==> src/rtl/elevator_pkg.sv <==
// Shared types and default sizing for the elevator scheduler slice.
package elevator_pkg;

    localparam int ELEV_NUM_FLOORS  = 4;
    localparam int ELEV_FLOOR_W     = 2;
    localparam int ELEV_DOOR_CYCLES = 16;

    // Floor index at the default building size.
    typedef logic [ELEV_FLOOR_W-1:0] floor_t;

    // Scheduler states.
    typedef enum logic [1:0] {
        IDLE      = 2'd0,
        MOVING    = 2'd1,
        DOOR_OPEN = 2'd2
    } state_e;

endpackage

==> src/rtl/elevator_req_mask.sv <==
// Classifies latched requests relative to a floor: any above, any below, one here.
module elevator_req_mask
    import elevator_pkg::*;
#(
    parameter int NUM_FLOORS = ELEV_NUM_FLOORS,
    parameter int FLOOR_W    = ELEV_FLOOR_W
) (
    input  logic [NUM_FLOORS-1:0] pending,
    input  logic [FLOOR_W-1:0]    floor,
    output logic                  above,
    output logic                  below,
    output logic                  here
);

    logic [NUM_FLOORS-1:0] gt_mask_s;
    logic [NUM_FLOORS-1:0] lt_mask_s;

    // Thermometer masks of the floors strictly above and strictly below the reference.
    always_comb begin
        gt_mask_s = {NUM_FLOORS{1'b0}};
        lt_mask_s = {NUM_FLOORS{1'b0}};
        for (int i = 0; i < NUM_FLOORS; i++) begin
            gt_mask_s[i] = (i > int'(floor));
            lt_mask_s[i] = (i < int'(floor));
        end
    end

    assign above = |(pending & gt_mask_s);
    assign below = |(pending & lt_mask_s);
    assign here  = pending[floor];

endmodule

==> src/rtl/elevator_scheduler.sv <==
// SCAN-order car scheduler: latches floor calls, steps the car one floor at a
// time through a req/done handshake and holds the door open at each stop.
module elevator_scheduler
    import elevator_pkg::*;
#(
    parameter int NUM_FLOORS  = ELEV_NUM_FLOORS,
    parameter int FLOOR_W     = ELEV_FLOOR_W,
    parameter int DOOR_CYCLES = ELEV_DOOR_CYCLES
) (
    input  logic                  clk,
    input  logic                  reset_n,
    input  logic [NUM_FLOORS-1:0] call_req,
    input  logic                  door_hold,
    input  logic                  step_done,
    output logic                  step_req,
    output logic                  step_up,
    output logic [FLOOR_W-1:0]    car_floor,
    output logic                  door_open,
    output logic [NUM_FLOORS-1:0] pending,
    output logic                  dir_up,
    output logic                  busy
);

    localparam int                 TIMER_W    = $clog2(DOOR_CYCLES);
    localparam logic [TIMER_W-1:0] TIMER_LOAD = TIMER_W'(DOOR_CYCLES - 1);
    localparam logic [FLOOR_W-1:0] TOP_FLOOR  = FLOOR_W'(NUM_FLOORS - 1);

    state_e                state_r;
    logic [FLOOR_W-1:0]    car_floor_r;
    logic [NUM_FLOORS-1:0] pending_r;
    logic                  dir_up_r;
    logic                  step_req_r;
    logic                  step_up_r;
    logic                  door_open_r;
    logic                  busy_r;
    logic [TIMER_W-1:0]    timer_r;

    state_e                state_nxt_s;
    logic [FLOOR_W-1:0]    floor_nxt_s;
    logic                  dir_nxt_s;
    logic [TIMER_W-1:0]    timer_nxt_s;
    logic [NUM_FLOORS-1:0] pending_nxt_s;
    logic [NUM_FLOORS-1:0] clr_s;
    logic [FLOOR_W-1:0]    new_floor_s;
    logic                  arrived_s;
    logic                  reload_s;
    logic [FLOOR_W-1:0]    mask_floor_s;
    logic [NUM_FLOORS-1:0] mask_pend_s;
    logic                  above_s;
    logic                  below_s;
    logic                  here_s;

    assign arrived_s = (state_r == MOVING) && step_done;
    assign reload_s  = door_hold || call_req[car_floor_r];

    // Floor the car reaches when the current step completes, clamped at both ends.
    always_comb begin
        new_floor_s = car_floor_r;
        if (dir_up_r) begin
            if (car_floor_r != TOP_FLOOR) begin
                new_floor_s = car_floor_r + FLOOR_W'(1);
            end else begin
                new_floor_s = car_floor_r;
            end
        end else begin
            if (car_floor_r != {FLOOR_W{1'b0}}) begin
                new_floor_s = car_floor_r - FLOOR_W'(1);
            end else begin
                new_floor_s = car_floor_r;
            end
        end
    end

    // On arrival the stop decision looks at the new floor and includes calls
    // arriving this very cycle, so a same-cycle call at that floor is picked up.
    always_comb begin
        if (arrived_s) begin
            mask_floor_s = new_floor_s;
            mask_pend_s  = pending_r | call_req;
        end else begin
            mask_floor_s = car_floor_r;
            mask_pend_s  = pending_r;
        end
    end

    elevator_req_mask #(
        .NUM_FLOORS (NUM_FLOORS),
        .FLOOR_W    (FLOOR_W)
    ) u_req_mask (
        .pending (mask_pend_s),
        .floor   (mask_floor_s),
        .above   (above_s),
        .below   (below_s),
        .here    (here_s)
    );

    // Calls at the floor whose door is open are absorbed rather than latched.
    always_comb begin
        if (state_r == DOOR_OPEN) begin
            clr_s = {{(NUM_FLOORS-1){1'b0}}, 1'b1} << car_floor_r;
        end else begin
            clr_s = {NUM_FLOORS{1'b0}};
        end
        pending_nxt_s = (pending_r | call_req) & ~clr_s;
    end

    // Next-state, direction, floor and door-timer decisions.
    always_comb begin
        state_nxt_s = state_r;
        floor_nxt_s = car_floor_r;
        dir_nxt_s   = dir_up_r;
        timer_nxt_s = timer_r;
        case (state_r)
            IDLE: begin
                if (here_s) begin
                    state_nxt_s = DOOR_OPEN;
                    timer_nxt_s = TIMER_LOAD;
                end else if (above_s && (dir_up_r || !below_s)) begin
                    state_nxt_s = MOVING;
                    dir_nxt_s   = 1'b1;
                end else if (below_s) begin
                    state_nxt_s = MOVING;
                    dir_nxt_s   = 1'b0;
                end else begin
                    state_nxt_s = IDLE;
                end
            end
            MOVING: begin
                if (step_done) begin
                    floor_nxt_s = new_floor_s;
                    if (here_s) begin
                        state_nxt_s = DOOR_OPEN;
                        timer_nxt_s = TIMER_LOAD;
                    end else if (dir_up_r ? above_s : below_s) begin
                        state_nxt_s = MOVING;
                    end else begin
                        state_nxt_s = IDLE;
                    end
                end else begin
                    state_nxt_s = MOVING;
                end
            end
            DOOR_OPEN: begin
                if (reload_s) begin
                    timer_nxt_s = TIMER_LOAD;
                end else if (timer_r != {TIMER_W{1'b0}}) begin
                    timer_nxt_s = timer_r - TIMER_W'(1);
                end else if (dir_up_r ? above_s : below_s) begin
                    state_nxt_s = MOVING;
                end else if (dir_up_r ? below_s : above_s) begin
                    state_nxt_s = MOVING;
                    dir_nxt_s   = ~dir_up_r;
                end else begin
                    state_nxt_s = IDLE;
                end
            end
            default: begin
                state_nxt_s = IDLE;
            end
        endcase
    end

    // State, position, request latch and registered command outputs.
    always_ff @(posedge clk or negedge reset_n) begin
        if (!reset_n) begin
            state_r     <= IDLE;
            car_floor_r <= {FLOOR_W{1'b0}};
            pending_r   <= {NUM_FLOORS{1'b0}};
            dir_up_r    <= 1'b1;
            step_req_r  <= 1'b0;
            step_up_r   <= 1'b0;
            door_open_r <= 1'b0;
            busy_r      <= 1'b0;
            timer_r     <= {TIMER_W{1'b0}};
        end else begin
            state_r     <= state_nxt_s;
            car_floor_r <= floor_nxt_s;
            pending_r   <= pending_nxt_s;
            dir_up_r    <= dir_nxt_s;
            step_req_r  <= (state_nxt_s == MOVING);
            step_up_r   <= (state_nxt_s == MOVING) && dir_nxt_s;
            door_open_r <= (state_nxt_s == DOOR_OPEN);
            busy_r      <= (state_nxt_s != IDLE);
            timer_r     <= timer_nxt_s;
        end
    end

    assign step_req  = step_req_r;
    assign step_up   = step_up_r;
    assign car_floor = car_floor_r;
    assign door_open = door_open_r;
    assign pending   = pending_r;
    assign dir_up    = dir_up_r;
    assign busy      = busy_r;

endmodule

==> config.mk <==
export PLATFORM = asap7
export DESIGN_NAME = elevator_scheduler
export DESIGN_NICKNAME = d
export VERILOG_FILES = /design/src/rtl/elevator_pkg.sv /design/src/rtl/elevator_req_mask.sv /design/src/rtl/elevator_scheduler.sv
export SDC_FILE = /design/constraint.sdc
export NUM_CORES = 1
export LEC_CHECK = 0
export BUFFER_PORTS_ARGS = -buffer_cell BUFx3_ASAP7_75t_R
export CORE_MARGIN = 1.2
export CORE_UTILIZATION = 30
export CORNER = TC
export DETAILED_ROUTE_END_ITERATION = 7
export PLACE_DENSITY = 0.51
export SLEW_MARGIN = 20
export SYNTH_ARGS = -nofsm -noshare
export SYNTH_HDL_FRONTEND = slang
export SYNTH_SLANG_ARGS = --single-unit
==> constraint.sdc <==
# times in ps, capacitances in fF
create_clock -name clk -period 400 [get_ports clk]
set_input_delay 20 -clock clk [delete_from_list [all_inputs] [get_ports clk]]
set_output_delay 20 -clock clk [all_outputs]
set_load 1 [all_outputs]
## Word level (Yosys, flattened, before mapping)

Cells that the tools add are included.

- Flip-flop bits (word level): 17
- Output and inout port bits: 11

- $add $sub $neg: 3
- Magnitude comparators: 8
- Equality and inequality tests: 7
- Shift-type cells: 1
- Mux-type cells: 36
- Bitwise operators: 6
- Reduce and logical (&&, ||, !) cells: 15

Operators by type and width:

| kind | number |
|---|---|
| $mux 4 | 6 |
| $mux 2 | 9 |
| $mux 1 | 16 |
| $pmux 4 s3 | 1 |
| $and 4x4->4 | 2 |
| $reduce_or 4->1 | 2 |
| $lt 2x3->1 const B | 2 |
| $pmux 2 s3 | 1 |
| $and 4x3->4 | 1 |
| $bmux 1 s2 | 2 |
| $eq 2x1->1 const B | 2 |
| $eq 2x2->1 const B | 2 |
| $gt 2x2->1 const A | 2 |
| $lt 1x2->1 const A | 2 |
| $ne 2x2->1 const B | 2 |
| $not 4->4 | 1 |
| $or 4x4->4 | 1 |
| $reduce_bool 2->1 | 2 |
| $reduce_bool 4->1 | 1 |
| $shl 1x2->4 const A | 1 |
| $sub 4x1->4 const B | 1 |
| $logic_and 1x1->1 | 3 |
| $ne 3x2->1 const B | 1 |
| $reduce_and 3->1 | 1 |
| 11 further kinds | 12 |

## Logic depth before layout (Yosys ltp)

- Depth in word-level cells: 15
- Depth in mapped cells: 10
- Gate-level depth less buffers: 8

## Hierarchy

Synthesis repeated with hierarchy kept, for this count alone.

- Cells, all modules: 119
- Area, all modules: 14.463 um^2

By module, submodules not included:

| module | instances | cells each | area an instance (um^2) |
|---|---|---|---|
| elevator_scheduler | 1 | 104 | 13.151 |
| elevator_req_mask | 1 | 15 | 1.312 |

## Worst setup path after synthesis

Ideal clock, no wire load.

- Path type: flip-flop to flip-flop
- Start: register door_open (netlist name)
- End: register step_up_r, in the netlist step_up
- Library setup time: 8.8 ps
- Data arrival time: 321.5 ps
- Slack: 69.7 ps
- Stages on the path, launching flop included: 10
- Buffers on the path: 1
- Cell sequence: DFFASRHQNx1 -> AND2x4 -> AO32x1 -> NOR2x2 -> INVx5 -> AO221x1 -> AO221x1 -> OA211x2 -> BUFx6f -> OA31x2

RTL lines:

| element | RTL line | source |
|---|---|---|
| end signal, assigned | elevator_scheduler.sv:181 | `step_up_r <= (state_nxt_s == MOVING) && dir_nxt_s;` |
| end, declared | elevator_scheduler.sv:33 | `logic step_up_r;` |

## Worst setup path after layout

- Start: register car_floor_r[0], in the netlist car_floor[0]
- End: register timer_r[1]

- Longest elaborated chain between the ends: 9
- Elaborated cells between the ends (all ways): 19
- Classes of those cells: add/sub (2); eq/ne (2); mux (12); reduce/logical (3)

RTL lines:

| element | RTL line | source |
|---|---|---|
| start, declared | elevator_scheduler.sv:29 | `logic [FLOOR_W-1:0] car_floor_r;` |
| start signal, assigned | elevator_scheduler.sv:167 | `car_floor_r <= {FLOOR_W{1'b0}};` |
| start signal, assigned | elevator_scheduler.sv:177 | `car_floor_r <= floor_nxt_s;` |
| $sub 2x1->2 (tied with other cells) | elevator_scheduler.sv:67 | `new_floor_s = car_floor_r - FLOOR_W'(1);` |
| $mux 2, on equally long branches | elevator_scheduler.sv:66, elevator_scheduler.sv:60 |  |
| $mux 2 | elevator_scheduler.sv:59 | `if (dir_up_r) begin` |
| $mux 2 | elevator_scheduler.sv:77 | `if (arrived_s) begin` |
| $bmux 1 s2 | elevator_req_mask.sv:30 | `assign here = pending[floor];` |
| $mux 1 (not written as such) | elevator_req_mask.sv:30 |  |
| $mux 4 (2 in series) | -- |  |
| $pmux 4 s3 | elevator_scheduler.sv:113 | `case (state_r)` |
| end signal, assigned | elevator_scheduler.sv:174 | `timer_r <= {TIMER_W{1'b0}};` |
| end signal, assigned | elevator_scheduler.sv:184 | `timer_r <= timer_nxt_s;` |
| end, declared | elevator_scheduler.sv:36 | `logic [TIMER_W-1:0] timer_r;` |

Several ways; a longest one is shown, not always the timed one. The select of a mux whose other input is x is not followed.
A chain may end at the register's enable or synchronous reset.

==> impl_metrics.json <==
{
  "outcome": "finished, final reports clean",
  "total_power_mw": 0.286,
  "vias_per_cell": 6.13,
  "pre_cts_ws_ps": 57.5,
  "cp.required_ps": 430,
  "worstPathMaxFanout": 10,
  "numPortBuffers": 18,
  "holdPathStages": 3,
  "grt_overflow": 0,
  "die_h_um": 9.99,
  "ios": 19,
  "fp-row-count": 27,
  "htreeDepth": 1,
  "slew-limit-headroom": 0.718,
  "clk_latency_ps": 46,
  "drive_gt1_frac": 0.393,
  "worstPathCellList": "INVx5 > MAJx2 > OA21x2 > INVx4 > AO221x1 > AO21x1 > OAI22x1 > OA211x2",
  "netlist_area_um2": 17.3,
  "root_buffer": "BUFx2",
  "gp_congestion": 0.489,
  "worstSetupPathType": "reg -> reg",
  "yosys_warnings": 1,
  "slowest_stage": "DFFASRHQNx1",
  "cts_resized": 0,
  "die_area_um2": 99.8,
  "core_um2": 54.7,
  "hp-class": "in -> reg",
  "final_cell_mix": "INVx1, BUFx3, DFFASRHQNx1, TIEHIx1, OR3x1",
  "m2_length_um": 142,
  "clock_power_share": 0.091,
  "rsz0062_at_grt": "no",
  "grt_usage": 0.0458,
  "ys_types": 32,
  "vdd_drop_max_mv": 1.82,
  "dp.cells": 215,
  "p_switching_mw": 0.129,
  "dieWidth_um": 9.99,
  "grt_pass1_vias": 1232,
  "tns_ps": 0,
  "first_iter_violations": 33,
  "grt_pass1_wl_um": 584,
  "power_leakage_nw": 15.6,
  "drt_pass1_iterations": 4,
  "whs_endpoint": "door_open",
  "p_seq_frac": 0.304,
  "tightest_slew_ps": 90.3,
  "r2r_slack_ps": 53,
  "clock_skew_ps": 3.46,
  "numCtsBuffers": 3,
  "cts.sinks": 15,
  "vias": 1361,
  "layout_commonest_cell": "INVx1",
  "yosysSeqAreaShare": 0.329,
  "post-route-period-util": 0.869,
  "wire_per_inst_um": 1.66,
  "ys_ff_latch": 15,
  "setup_viol": 0,
  "initial_core_util": 0.316,
  "diodes": 0,
  "r2r_cells": 8,
  "power-per-cell-area_nw_per_um2": 13500,
  "drc": 0,
  "antenna_left": 0,
  "holdCritStartpoint": "step_done",
  "fin_cells": 222,
  "area_delta_synth_final_pct": 22.3,
  "grt_max_degree": 16,
  "p_int_mw": 0.158,
  "max_freq_mhz": 2880,
  "arrival_ps": 377,
  "cts.path.max_buffers": 2,
  "slew_violations": 0,
  "max_stage_delay_ps": 99,
  "m3WireLength_um": 178,
  "clkTransAtPathRegs_ps": 32,
  "fin_ws_ps": 52.5,
  "drt_wl_total_um": 368,
  "holdWs_ps": 4.03,
  "fin_nets": 177,
  "min_period_ps": 347,
  "cp-start-kind": "flip-flop",
  "p_sw_frac": 0.449,
  "hold_viol_final": 0,
  "critical_path.endpoint_type": "flip-flop",
  "p_comb_frac": 0.606,
  "worstReg2RegEnd": "timer_r[1]",
  "drv_cap": 0,
  "regToRegStartpoint": "car_floor[0]",
  "synthCells": 132,
  "syn_area_per_cell_um2": 0.131,
  "wl_m4_um": 42,
  "cts_tree": "built",
  "hpwlAfterDp_um": 288
}
-- per-stage QoR --
stage	util	instance area (um2)
6_report	0.387	21.2
4_1_cts	0.387	21.2
3_5_place_dp	0.377	20.6
2_1_floorplan	-	17.9
5_1_grt	0.387	21.2
3_3_place_gp	0.377	20.6
-- power by group through the flow --
| stage | registers, mW | clock network, mW | logic (mW) |
|---|---|---|---|
| 2_1_floorplan | 0.0781 | 0 | 0.154 |
| 3_3_place_gp | 0.0875 | 0 | 0.173 |
| 3_5_place_dp | 0.0880 | 0 | 0.173 |
| 4_1_cts | 0.0865 | 0.0267 | 0.174 |
| 5_1_grt | 0.0881 | 0.0283 | 0.182 |
| 6_report | 0.0869 | 0.0259 | 0.173 |
-- synth_stat cells --
cell type	number	area, um2
OA211x2	5	0.583
OA21x2	5	0.510
TIEHIx1	1	0.0437
AOI211x1	1	0.175
NOR2x2	1	0.146
NAND2x2	1	0.146
DFFASRHQNx1	15	5.69
NAND2x1	6	0.525
AO32x1	5	0.583
OA31x2	7	1.53
INVx4	2	0.175
OAI22x1	2	0.292
AOI21x1	2	0.233
OR4x1	4	0.408
OAI21x1	1	0.117
MAJx2	1	0.131
AO21x2	1	0.102
BUFx2	1	0.0729
OA22x2	1	0.146
AND3x1	3	0.262
INVx1	21	0.919
AO21x1	7	0.612
INVx5	2	0.204
AND2x4	1	0.146
AND4x1	1	0.102
AND2x2	7	0.612
OR2x2	4	0.350
NOR2x1	4	0.350
OR3x1	11	0.962
INVx3	2	0.146
AO221x1	4	0.583
BUFx6f	3	0.437
-- critical path: cells and delay by family, from the launching register on --
kind / cells / cell delay [ps]
buf+inv: 2 / 37
compound gates: 5 / 159
flops: 1 / 99
fa+ha+maj: 1 / 32
-- flip-flops by register name, indices dropped and copies added (netlist names) --
name	cells
busy	1
step_req	1
door_open	1
pending	4
car_floor	2
timer_r	4
dir_up	1
step_up	1
-- area by class of cell --
class	instances	area, um2
well taps	54	1.57
flip-flops and latches	15	5.69
multi-input cells	85	9.61
clock inverters	1	0.0875
tie cells	15	0.656
inverters	27	1.44
repair buffers	22	1.88
clock buffers	3	0.219
fillers	275	33.6
-- how the worst max path moves through the flow --
| stage | start | to | slack (ps) | cells after the start |
|---|---|---|---|---|
| floorplan | door_open | step_up | 70 | 9 |
| global placement | car_floor[0] | timer_r[3] | 64 | 8 |
| detailed placement | door_open | timer_r[1] | 58 | 8 |
| CTS | dir_up | timer_r[1] | 56 | 8 |
| global route | dir_up | timer_r[1] | 43 | 8 |
| finish | car_floor[0] | timer_r[1] | 53 | 8 |
-- what timing repair did --
action	in CTS	in global routing
setup buffers	0	0
hold endpoints to repair	16	0
hold buffers	3	0
-- kinds of logic (layout without fill, tap and decap cells) --
family | Yosys count | count (layout) | share of synthesized area
other cells | 1 | 15 | 0.00253
buf+inv | 31 | 53 | 0.113
flops | 15 | 15 | 0.329
compound gates | 41 | 41 | 0.316
fa+ha+maj | 1 | 1 | 0.00759
simple gates | 43 | 43 | 0.232
-- metal layers --
metal | share of wire | up-vias | track usage
M1 | - | 520 | -
M2 | 0.39 | 749 | 0.109
M3 | 0.48 | 81 | 0.0867
M4 | 0.11 | 11 | 0.0172
M5 | 0.014 | 0 | 0.00891
M6 | 0 | 0 | 0
M7 | 0 | - | 0
Note: power is estimated with default switching activity, not from simulation.
